==> config.mk <==
export PLATFORM = asap7
export DESIGN_NAME = pipelined_adder
export DESIGN_NICKNAME = d
export VERILOG_FILES = /design/src/rtl/pipelined_adder_pkg.sv /design/src/rtl/adder_segment.sv /design/src/rtl/pipelined_adder.sv
export SDC_FILE = /design/constraint.sdc
export NUM_CORES = 1
export LEC_CHECK = 0
export ABC_AREA = 1
export BUFFER_PORTS_ARGS = -buffer_cell BUFx3_ASAP7_75t_R
export CORE_MARGIN = 1
export CORE_UTILIZATION = 40
export CORNER = TC
export DETAILED_ROUTE_END_ITERATION = 16
export SLEW_MARGIN = 5
export SYNTH_ARGS = -nofsm -noshare
export SYNTH_HDL_FRONTEND = slang
export SYNTH_SLANG_ARGS = --single-unit
==> constraint.sdc <==
# times in ps, capacitances in fF
create_clock -name clk -period 480 [get_ports clk]
set_clock_uncertainty 15 [all_clocks]
set_input_delay 24 -clock clk [delete_from_list [all_inputs] [get_ports clk]]
set_output_delay 24 -clock clk [all_outputs]
set_load 2 [all_outputs]
==> src/rtl/pipelined_adder_pkg.sv <==
`default_nettype none
//============================================================================
// Package  : pipelined_adder_pkg
// Brief    : Configuration helpers shared by the pipelined adder files.
// Revision : 1.0 - initial release
//============================================================================
package pipelined_adder_pkg;

    function automatic int unsigned calc_nseg(input int unsigned width, input int unsigned seg);
        return (seg == 0) ? 0 : width / seg;
    endfunction

    function automatic bit cfg_ok(input int unsigned width, input int unsigned seg);
        return (seg != 0) && (width >= seg) && ((width % seg) == 0);
    endfunction

endpackage : pipelined_adder_pkg
`default_nettype wire

==> src/rtl/adder_segment.sv <==
`default_nettype none
//============================================================================
// Module   : adder_segment
// Brief    : W-bit combinational ripple-carry adder with carry in/out.
// Revision : 1.0 - initial release
//============================================================================
module adder_segment #(
    parameter int unsigned W = 4
) (
    input  logic [W-1:0] a,
    input  logic [W-1:0] b,
    input  logic         cin,
    output logic [W-1:0] s,
    output logic         cout
);

    logic [W:0] c;

    always_comb begin
        c    = '0;
        s    = '0;
        c[0] = cin;
        for (int i = 0; i < W; i++) begin
            s[i]   = a[i] ^ b[i] ^ c[i];
            c[i+1] = (a[i] & b[i]) | (c[i] & (a[i] ^ b[i]));
        end
    end

    assign cout = c[W];

endmodule : adder_segment
`default_nettype wire

==> src/rtl/pipelined_adder.sv <==
`default_nettype none
//============================================================================
// Module   : pipelined_adder
// Brief    : Segmented pipelined adder/subtractor, one stage per segment,
//            valid/ready handshake with full backpressure.
// Options  : OVERFLOW_FLAG_EN adds the registered signed-overflow output ovf.
// Revision : 1.0 - initial release
//============================================================================
module pipelined_adder
    import pipelined_adder_pkg::*;
#(
    parameter int unsigned WIDTH = 16,
    parameter int unsigned SEG   = 4
) (
    input  logic             clk,
    input  logic             rst_n,
    input  logic             in_valid,
    output logic             in_ready,
    input  logic [WIDTH-1:0] a,
    input  logic [WIDTH-1:0] b,
    input  logic             cin,
    input  logic             sub,
    output logic             out_valid,
    input  logic             out_ready,
    output logic [WIDTH:0]   sum
`ifdef OVERFLOW_FLAG_EN
    ,
    output logic             ovf
`endif
);

    localparam int unsigned NSEG = calc_nseg(WIDTH, SEG);

    if (!cfg_ok(WIDTH, SEG)) begin : g_cfg_err
        $error("pipelined_adder: WIDTH must be a non-zero multiple of SEG");
    end

    typedef struct packed {
        logic           carry;
        logic [SEG-1:0] psum;
    } stage_rec_t;

    logic             adv;
    logic [WIDTH-1:0] b_eff;
    logic             cin_eff;
    logic [WIDTH-1:0] sum_lo;

    logic [NSEG-1:0]  vld_q;
    logic [NSEG-1:0]  vld_d;
    stage_rec_t       stg_q  [NSEG];
    stage_rec_t       stg_d  [NSEG];
    stage_rec_t       stg_nx [NSEG];

    // The whole pipe advances together: it only holds when a result is stuck.
    assign adv       = !vld_q[NSEG-1] || out_ready;
    assign in_ready  = adv;
    assign out_valid = vld_q[NSEG-1];
    assign b_eff     = sub ? ~b : b;
    assign cin_eff   = cin ^ sub;
    assign sum       = {stg_q[NSEG-1].carry, sum_lo};

    always_comb begin
        vld_d = vld_q;
        for (int k = 0; k < NSEG; k++) begin
            stg_d[k] = stg_q[k];
        end
        if (adv) begin
            vld_d[0] = in_valid;
            for (int k = 1; k < NSEG; k++) begin
                vld_d[k] = vld_q[k-1];
            end
            for (int k = 0; k < NSEG; k++) begin
                stg_d[k] = stg_nx[k];
            end
        end
    end

    always_ff @(posedge clk or negedge rst_n) begin
        if (!rst_n) begin
            vld_q <= '0;
            for (int k = 0; k < NSEG; k++) begin
                stg_q[k] <= '0;
            end
        end else begin
            vld_q <= vld_d;
            for (int k = 0; k < NSEG; k++) begin
                stg_q[k] <= stg_d[k];
            end
        end
    end

`ifdef OVERFLOW_FLAG_EN
    logic ovf_nx;
    logic ovf_d;
    logic ovf_q;

    assign ovf_d = adv ? ovf_nx : ovf_q;
    assign ovf   = ovf_q;

    always_ff @(posedge clk or negedge rst_n) begin
        if (!rst_n) begin
            ovf_q <= 1'b0;
        end else begin
            ovf_q <= ovf_d;
        end
    end
`endif

    for (genvar j = 0; j < NSEG; j++) begin : g_seg
        logic [SEG-1:0] seg_a;
        logic [SEG-1:0] seg_b;
        logic           seg_ci;
        logic [SEG-1:0] seg_s;
        logic           seg_co;

        if (j == 0) begin : g_first
            assign seg_a  = a[SEG-1:0];
            assign seg_b  = b_eff[SEG-1:0];
            assign seg_ci = cin_eff;
        end else begin : g_skew
            // Segment j of the operands waits j cycles for its carry to arrive.
            logic [SEG-1:0] adly_q [j];
            logic [SEG-1:0] adly_d [j];
            logic [SEG-1:0] bdly_q [j];
            logic [SEG-1:0] bdly_d [j];

            always_comb begin
                for (int i = 0; i < j; i++) begin
                    adly_d[i] = adly_q[i];
                    bdly_d[i] = bdly_q[i];
                end
                if (adv) begin
                    adly_d[0] = a[j*SEG +: SEG];
                    bdly_d[0] = b_eff[j*SEG +: SEG];
                    for (int i = 1; i < j; i++) begin
                        adly_d[i] = adly_q[i-1];
                        bdly_d[i] = bdly_q[i-1];
                    end
                end
            end

            always_ff @(posedge clk or negedge rst_n) begin
                if (!rst_n) begin
                    for (int i = 0; i < j; i++) begin
                        adly_q[i] <= '0;
                        bdly_q[i] <= '0;
                    end
                end else begin
                    for (int i = 0; i < j; i++) begin
                        adly_q[i] <= adly_d[i];
                        bdly_q[i] <= bdly_d[i];
                    end
                end
            end

            assign seg_a  = adly_q[j-1];
            assign seg_b  = bdly_q[j-1];
            assign seg_ci = stg_q[j-1].carry;
        end

        adder_segment #(.W(SEG)) u_add (
            .a    (seg_a),
            .b    (seg_b),
            .cin  (seg_ci),
            .s    (seg_s),
            .cout (seg_co)
        );

        assign stg_nx[j] = {seg_co, seg_s};

        if (j == NSEG - 1) begin : g_out_direct
            assign sum_lo[j*SEG +: SEG] = stg_q[j].psum;
`ifdef OVERFLOW_FLAG_EN
            assign ovf_nx = (seg_a[SEG-1] == seg_b[SEG-1]) && (seg_s[SEG-1] != seg_a[SEG-1]);
`endif
        end else begin : g_out_dly
            localparam int unsigned D = NSEG - 1 - j;
            logic [SEG-1:0] odly_q [D];
            logic [SEG-1:0] odly_d [D];

            always_comb begin
                for (int i = 0; i < D; i++) begin
                    odly_d[i] = odly_q[i];
                end
                if (adv) begin
                    odly_d[0] = stg_q[j].psum;
                    for (int i = 1; i < D; i++) begin
                        odly_d[i] = odly_q[i-1];
                    end
                end
            end

            always_ff @(posedge clk or negedge rst_n) begin
                if (!rst_n) begin
                    for (int i = 0; i < D; i++) begin
                        odly_q[i] <= '0;
                    end
                end else begin
                    for (int i = 0; i < D; i++) begin
                        odly_q[i] <= odly_d[i];
                    end
                end
            end

            assign sum_lo[j*SEG +: SEG] = odly_q[D-1];
        end
    end

endmodule : pipelined_adder
`default_nettype wire
==> results of run 1 <==
[flip-flops by register name (all words and copies together), names as in the netlist]
| name | count |
|---|---|
| g_seg.g_skew.bdly_q | 16 |
| g_seg.g_skew.adly_q | 16 |
| stg_q | 12 |
| g_seg.seg_ci | 3 |
| g_seg.seg_b | 8 |
| g_seg.seg_a | 8 |
| g_seg.g_out_dly.odly_q | 16 |
| vld_q | 4 |
| sum | 13 |
[stage by stage]
stage               utilization [%]  total power [uW]  setup WS (ps)  area (sq um)  hold WS (ps)
CTS                            52.0              1060            153          88.7         0.938
global route                   52.0              1100            144          88.8          7.64
global placement               46.4               887            119          79.2          26.4
detailed placement             46.4               891            114          79.2          26.5
floorplan                         -               835            103          74.0         -12.2
finish                         52.0              1050            160          88.8          9.69
[how the worst min path moves through the flow]
stage / startpoint / to / depth (start not counted)
floorplan: rst_n / g_seg[0].g_out_dly.odly_q[10] / 0
global placement: in_valid / vld_q[0] / 3
detailed placement: a[14] / g_seg[3].g_skew.adly_q[10] / 3
CTS: rst_n / sum[3] / 4
global route: cin / stg_q[15] / 5
finish: cin / stg_q[15] / 5
[cell type report]
| class | instances | area [sq um] | area share [%] |
|---|---|---|---|
| Clock buffer | 13 | 1.57 | 1.77 |
| Sequential cell | 96 | 36.4 | 41.0 |
| Multi-Input combinational cell | 225 | 26.1 | 29.3 |
| Inverter | 99 | 4.34 | 4.89 |
| Clock inverter | 3 | 0.262 | 0.295 |
| Tap cell | 96 | 2.80 | 3.15 |
| Timing Repair Buffer | 166 | 13.2 | 14.9 |
| Tie cell | 96 | 4.20 | 4.73 |
[placed cells by master (no fill, tap or decap), drive strengths merged]
cell type | synthesis | layout
TIEHI | 1 | 96
NOR2 | 1 | 1
OAI21 | 110 | 110
XNOR2 | 13 | 13
DFFASRHQN | 96 | 96
BUF | 37 | 179
INV | 99 | 102
FA | 16 | 16
XOR2 | 4 | 4
NAND2 | 81 | 81
[kinds of logic (layout without fill, tap and decap cells)]
family,count (synthesis),in the layout,share of synthesized area [%]
fa+ha+maj,16,16,4.67
buf+inv,136,281,10.6
compound gates,110,110,18.4
other cells,1,96,0.0626
simple gates,82,82,10.3
flops,96,96,52.1
xor+xnor,17,17,3.90
[tightest hold or removal path: stages]
cell and delay [ps]:
BUFx3 13, XOR2x2 27, FAx1 16, BUFx2 20, OAI21x1 8
[routing by layer]
layer | vias up | wire, um | track usage (%)
M1 | 1695 | - | -
M2 | 2328 | 429 | 14.7
M3 | 151 | 544 | 12.1
M4 | 36 | 78 | 1.99
M5 | 0 | 33 | 2.47
M6 | 0 | 0 | 0
M7 | - | 0 | 0
[power breakdown]
part / switching [uW] / total, uW / leakage [uW] / internal [uW]
Clock: 78.8 / 142 / 0.00230 / 63.4
Combinational: 283 / 473 / 0.0349 / 190
Sequential: 59.9 / 439 / 0.0166 / 379
==> run metrics, run 1 <==
vias in the first global route 4173; global-route wire length before repair 1900 um; Final nets 747; Worst R2R Path Depth 9; drc violations 0; Layout area overhead 27.1%; Crit Path Category reg2reg; GRT Util Overall roughly 6.3%; period utilization 66.6%; Hold Vio Cnt, Final 0; Vert. Die Dim 15.2 um; vias per cell 5.30; die area 232 sq um; RSZ-0062 raised after global routing false; setup_tns 0 ps; Max rail drop VDD 3160 uV; Ant. Diodes 0; share of cells above drive strength 1 28.8%; Max H-tree Level 3; router iterations before antenna repair 4; post-route ant nets 0; CP top delay family adder cells; TritonCTS clock tree done; Post CTS Setup Buffer Count 0; number of max-cap violations 0; Commonest cells post-synth OAI21x1, INVx1, DFFASRHQNx1; run status complete, no violations; Synth Flop Type DFFASRHQNx1; reg-to-reg startpoint g_seg[1].g_skew.adly_q[0]; post-synthesis cell count around 460; CP startpoint kind register; Yosys top cell area share 52.1%; Async SR Flop Fraction 100%; # hold bufs at CTS approximately 110; Yosys warning count 1; count leader, synth OAI21x1; post-synthesis sequential area ratio 52.1%; Slew HR 38.9%; Initial Utilization 40.9%; grt ovf 0; crit path from g_seg[1].g_skew.adly_q[0]; Initial DRC Count about 150; fillers 901; Bufs and invs on worst path 4; largest cells by area after synthesis DFFASRHQNx1, OAI21x1, NAND2x1, INVx1, FAx1; min Tclk post-route about 320 ps; Worst-Margin Slew 195 ps; Synth area leader DFFASRHQNx1; Reg clk slew, reported paths 28 ps; crit-path max cell delay 66 ps; Cell variety after synth 14; CP max-delay cell DFFASRHQNx1; synthesized area 69.9 sq um; Routed WL 1090 um; largest net degree at the start of global routing just under 90; Chip Width 15.2 um; CTS Buf Count 9; worst-path cell chain INVx1, FAx1, INVx1, FAx1, INVx1, FAx1, INVx1, FAx1, OAI21x1; gpl congestion approximately 0.54; Leak Pwr 0.0538 uW; Seq cells post-synth 96; CP endpoint stg_q[13]; root buf cell BUFx4; Final Non-Filler Cells around 800; cell count after placement 672; Detailed Place HPWL roughly 700 um; total number of vias around 4200; IO buf count between 50 and 60; core area 171 sq um; FMAX approximately 3.1 GHz; Critical Path End Type register; Stages on worst setup path 9; syn_area_per_cell 0.153 sq um; Reg2Reg Capture Point stg_q[13]; critical path data arrival time 350 ps; # setup viols final 0; Num Clock Sinks 96; PwrDens 11900 nW/um^2; Worst R2R Setup Slack between 150 and 200 ps; Slew Viols, Final 0; per-cell routed wire length 1.37 um; Data required, critical path 510 ps; row count 48; Hold Crit Class in2reg; worst-path fanout max 2; clock latency on the worst-skew pair 65 ps; I/O pin total 57; CTS Buffer Depth 2
No activity file was read; power rests on OpenSTA's default activity.
==> run 2, diff against run 1 <==
- clock period: 480 -> 290 ps (I/O delays scaled with it)
==> run 2 against run 1 <==
  * The run now ends with setup timing unresolved
  * Count of clock-buffer cells in the layout grew 2
  * Via count is 3.4% higher
  * First-iteration DRC count is 28% lower
  * Critical endpoint unchanged
==> run metrics, run 2 (synthesis gave the netlist of run 1 again) <==
run status finished with violations (was complete, no violations); violated checks setup timing; PwrDens 19400 nW/um^2 (was 11900 nW/um^2); Stages on worst setup path 9 (unchanged); Reg clk slew, reported paths 26 ps (was 28 ps); Data required, critical path 320 ps (was 510 ps); global-route wire length before repair 1980 um (was 1900 um); Layout area overhead 30.6% (was 27.1%); reg-to-reg startpoint g_seg[1].g_skew.adly_q[0] (unchanged); grt ovf 0 (unchanged); number of max-cap violations 0 (unchanged); Final nets 775 (was 747); crit-path max cell delay 66 ps (about the same); vias per cell 5.30 (about the same); total number of vias 4355 (was 4210); dpl ws -30.3 ps (was 114 ps); core area 171 sq um (unchanged); post-route ant nets 0 (unchanged); most frequent CP cell FAx1; row count 48 (unchanged); Crit Path Category reg2reg (unchanged); Chip Width 15.2 um (unchanged); fillers 887 (was 901); Routed WL 1110 um (was 1090 um); Vert. Die Dim 15.2 um (unchanged); vias in the first global route 4454 (was 4173); Worst R2R Setup Slack -15 ps (was 160 ps); Bufs and invs on worst path 4 (unchanged); Num Clock Sinks 96 (unchanged); Worst-Margin Slew 141 ps (was 195 ps); TritonCTS clock tree done (unchanged); CP max-delay cell DFFASRHQNx1 (unchanged); Worst R2R Path Depth 9 (unchanged); router iterations before antenna repair 3 (was 4); biggest regs g_seg.g_out_dly.odly_q x16, g_seg.g_skew.adly_q x16, g_seg.g_skew.bdly_q x16 (unchanged); CP top delay family adder cells (unchanged); Hold Crit Class in2reg (unchanged); Reg2Reg Capture Point stg_q[13] (unchanged); share of cells above drive strength 1 32.3% (was 28.8%); largest net degree at the start of global routing 96 (was 89); Hold Crit Depth 5 (unchanged); Slew HR 55.9% (was 38.9%); Hold Vio Cnt, Final 0 (unchanged); Initial DRC Count 110 (was 153); min Tclk post-route 305 ps (was 320 ps); CTS Buf Count 9 (unchanged); worst-path fanout max 2 (unchanged); drc violations 0 (unchanged); setup_tns -34.5 ps (was 0 ps); setup ws final -15.2 ps (was 160 ps); Leak Pwr 0.0570 uW (was 0.0538 uW); Max H-tree Level 3 (unchanged); # setup viols final 3 (was 0); Hold Startpoint b[1] (was cin); I/O pin total 57 (unchanged); Slew Viols, Final 0 (unchanged); Ant. Diodes 0 (unchanged); commonest cells after routing, fill and taps aside BUFx2, OAI21x1, DFFASRHQNx1, TIEHIx1, INVx1 (was OAI21x1, BUFx2, INVx1); RSZ-0062 raised after global routing true (was false); IO buf count 56 (unchanged); CTS Buffer Depth 2 (unchanged); period utilization 105% (was 66.6%); GRT Util Overall 6.52% (was 6.33%); Initial Utilization 40.9% (unchanged); Critical Path End Type register (unchanged); most common cell after layout, fill and taps aside BUFx2 (was OAI21x1); die area 232 sq um (unchanged); per-cell routed wire length 1.35 um (was 1.37 um); root buf cell BUFx4 (unchanged); worst-path cell chain INVx2, FAx1, INVx1, FAx1, INVx1, FAx1, INVx1, FAx1, OAI21x1 (was INVx1, FAx1, INVx1, FAx1, INVx1, FAx1, INVx1, FAx1, OAI21x1); CP startpoint kind register (unchanged); critical path data arrival time 335 ps (was 350 ps); Detailed Place HPWL 748 um (was 716 um); gpl congestion 0.534 (was 0.539); clock latency on the worst-skew pair 65 ps (about the same); Hold EP stg_q[16] (was stg_q[15]); FMAX 3.28 GHz (was 3.13 GHz); Max rail drop VDD 4210 uV (was 3160 uV)
-- run 2: cell count changes in the layout (fill, tap and decap cells not counted) --
cell and delta:
BUFx2 +10, INVx2 +5, BUFx6f +2, INVx5 -1
BUFx3 +18, INVx3 -1, INVx1 -6
-- run 2: how the worst max path moves through the flow --
stage / from / endpoint / slack, ps
6_report: g_seg[1].g_skew.adly_q[0] / stg_q[13] / -15
5_1_grt: g_seg[3].seg_b[0] / sum[15] / -31
4_1_cts: g_seg[1].g_skew.adly_q[0] / stg_q[13] / -18
3_5_place_dp: sub / stg_q[18] / -30
3_3_place_gp: sub / stg_q[18] / -28
2_1_floorplan: sub / stg_q[18] / -28
-- run 2: layout make-up --
type	count	area (sq um)	share of cell area (%)
multi-input cells	225	26.1	28.5
repair buffers	194	15.8	17.3
tie cells	96	4.20	4.60
flip-flops and latches	96	36.4	39.9
well taps	96	2.80	3.07
inverters	99	4.46	4.89
clock buffers	15	1.56	1.71
-- run 2: tightest hold or removal path, stage by stage --
cell	delay, ps
BUFx3	13
XOR2x2	28
FAx1	18
BUFx2	20
OAI21x1	8
-- run 2: routing by layer --
metal / GRT usage, % / wire length [um] / share of wire (%) / vias up
M7: 0 / 0 / 0 / -
M6: 0 / 0 / 0 / 0
M5: 2.41 / 37 / 3.3 / 0
M4: 1.94 / 67 / 6.1 / 38
M3: 12.8 / 554 / 50 / 151
M2: 15.0 / 447 / 40 / 2417
M1: - / - / - / 1749
-- run 2: stage by stage --
stage	area (sq um)	std cells	util (%)	power, uW	hold slack [ps]
4_1_cts	90.7	815	53.1	1780	0.869
3_5_place_dp	80.9	687	47.4	1510	-9.07
6_report	91.3	821	53.4	1770	4.50
5_1_grt	91.3	821	53.4	1860	0.771
3_3_place_gp	80.9	687	47.4	1500	-8.99
2_1_floorplan	74.5	553	-	1390	-21.7
-- run 2: report_power, final --
part	total (uW)	switching, uW	internal [uW]
combinational	833	480	353
sequential	729	102	627
clock	212	120	92.5
total	1770	702	1070
-- run 2: repair_timing --
item / CTS / global route
gates resized for setup: 2 / 2
endpoints found under the setup margin: 4 / 4
setup buffers: 1 / 6
endpoints found under the hold margin: 126 / 0
pin swaps: 2 / 0
hold buffers: 112 / 0
gates cloned: 0 / 0
==> run 3, diff against run 2 <==
- PLACE_DENSITY: unset -> 0.73
==> run 3 against run 2 <==
  * The flow still finishes with violations (setup timing)
  * Cell area up 0.62%
  * First-iteration DRC count up 14%
  * Critical path depth unchanged
  * Sequential power about the same
  * Combinational power up 0.5%
  * Fmax down 1.5%
  * Sequential share of layout area down 0.25 points
  * Flip-flop and latch count unchanged
  * Power up 3.0%
  * Non-clock buffer count down 3
  * Cell count down 0.24%
  * Die area unchanged
  * Critical endpoint unchanged
  * Highest routed layer unchanged
==> run metrics, run 3 (synthesis gave the netlist of run 1 again) <==
run status finished with violations (unchanged); violated checks setup timing (unchanged); CTS Buffer Depth 2 (unchanged); worst-path fanout max 2 (unchanged); total number of vias 4360 (was 4355); Leak Pwr 0.0581 uW (was 0.0570 uW); Layout area overhead 31.4% (was 30.6%); global-route wire length before repair 1980 um (about the same); Worst R2R Path Depth 9 (unchanged); gpl congestion 0.524 (was 0.534); GRT Util Overall 6.61% (was 6.52%); area occupied by multi-input gates 26.1 sq um (unchanged); Slew HR 39.7% (was 55.9%); Crit Path Category reg2reg (unchanged); router iterations before antenna repair 4 (was 3); Hold Crit Depth 5 (unchanged); number of max-cap violations 0 (unchanged); commonest cells after routing, fill and taps aside BUFx2, OAI21x1, DFFASRHQNx1, TIEHIx1, INVx1 (unchanged); period utilization 107% (was 105%); vias per cell 5.32 (was 5.30); largest net degree at the start of global routing 88 (was 96); Routed WL 1140 um (was 1110 um); Worst-Margin Slew 193 ps (was 141 ps); Reg clk slew, reported paths 26 ps (about the same); Max rail drop VDD 7000 uV (was 4210 uV); Initial Utilization 40.9% (unchanged); min Tclk post-route 310 ps (was 305 ps); die area 232 sq um (unchanged); IO buf count 56 (unchanged); Data required, critical path 320 ps (about the same); PwrDens 19900 nW/um^2 (was 19400 nW/um^2); vias in the first global route 4332 (was 4454); Core Util, Final 53.8% (was 53.4%); TritonCTS clock tree done (unchanged); I/O pin total 57 (unchanged); root buf cell BUFx4 (unchanged); post-route ant nets 0 (unchanged); RSZ-0062 raised after global routing true (unchanged); CTS Buf Count 9 (unchanged); Detailed Place HPWL 786 um (was 748 um); FF/Latch Area 36.4 sq um (unchanged); core area 171 sq um (unchanged); clock latency on the worst-skew pair 66 ps (was 65 ps); Num Clock Sinks 96 (unchanged); FMAX 3.23 GHz (was 3.28 GHz); Final Non-Filler Cells 819 (was 821); share of cells above drive strength 1 32.0% (was 32.3%); # setup viols final 3 (unchanged); Final nets 772 (was 775); most common cell after layout, fill and taps aside BUFx2 (unchanged); per-cell routed wire length 1.39 um (was 1.35 um); fillers 866 (was 887); critical path data arrival time 340 ps (was 335 ps); cell count after placement 685 (was 687); setup ws final -19.9 ps (was -15.2 ps); Chip Width 15.2 um (unchanged); Ant. Diodes 0 (unchanged); biggest regs g_seg.g_out_dly.odly_q x16, g_seg.g_skew.adly_q x16, g_seg.g_skew.bdly_q x16 (unchanged); row count 48 (unchanged); Hold Vio Cnt, Final 0 (unchanged); grt ovf 0 (unchanged); Hold Crit Class in2reg (unchanged); Critical Path End Type register (unchanged); CP startpoint kind register (unchanged); Initial DRC Count 125 (was 110); drc violations 0 (unchanged); Slew Viols, Final 0 (unchanged); Max H-tree Level 3 (unchanged); Vert. Die Dim 15.2 um (unchanged)
run 3: cell types whose count changed in the layout (fill, tap and decap cells not counted), sizes merged:
| cell | previous run | this run |
|---|---|---|
| BUF | 209 | 207 |
run 3: critical path, stage by stage, from the launching register on:
cell         delay [ps]
DFFASRHQNx1          63
INVx1                18
FAx1                 25
INVx1                17
FAx1                 23
INVx1                18
FAx1                 26
INVx1                19
FAx1                 48
OAI21x1              17
run 3: layout make-up:
class | count | area share [%]
clock buffer | 16 | 2.32
inverter | 99 | 4.84
multi-input combinational | 225 | 28.4
sequential | 96 | 39.6
tap | 96 | 3.05
tie | 96 | 4.57
timing repair buffer | 191 | 17.2
run 3: timing repair:
action,4_1_cts,5_1_grt
hold buffers,113,0
endpoints found under the setup margin,4,4
pin swaps,7,7
hold endpoints to repair,73,0
setup buffers,2,3
resized for setup,1,2
run 3: final timing paths:
path	start	slack, ps	endpoint
max reg2reg	g_seg[1].g_skew.adly_q[0]	-20	stg_q[13]
min	b[1]	5	stg_q[16]
max	g_seg[1].g_skew.adly_q[0]	-20	stg_q[13]
max in group asynchronous	rst_n	189	g_seg[2].g_skew.adly_q[6]
min in group asynchronous	rst_n	17	g_seg[3].seg_ci
min reg2reg	g_seg[0].g_out_dly.odly_q[10]	37	g_seg[0].g_out_dly.odly_q[6]
run 3: report_power, final:
part	leakage, uW	switching [uW]	total, uW	internal, uW
registers	0.0166	103	730	627
clock network	0.00278	124	261	137
logic	0.0387	481	837	356
run 3: metal layers:
metal / wire length (um) / global-route usage (%) / vias up
M7: 0 / 0 / -
M6: 0 / 0 / 0
M5: 39 / 2.59 / 0
M4: 76 / 1.80 / 36
M3: 584 / 13.1 / 165
M2: 437 / 15.0 / 2414
M1: - / - / 1745
run 3: through the flow:
stage               worst slack, ps  setup TNS, ps  power, uW  hold WS [ps]  cell area (sq um)
global placement              -19.3          -53.4       1500          16.8               81.0
global route                  -30.9          -80.9       1910          2.39               91.8
CTS                           -19.9          -66.4       1830         0.313               91.5
floorplan                     -28.0          -35.3       1390         -21.7               74.5
detailed placement            -24.3          -74.8       1510          17.1               81.0
finish                        -19.9          -38.1       1830          4.80               91.8
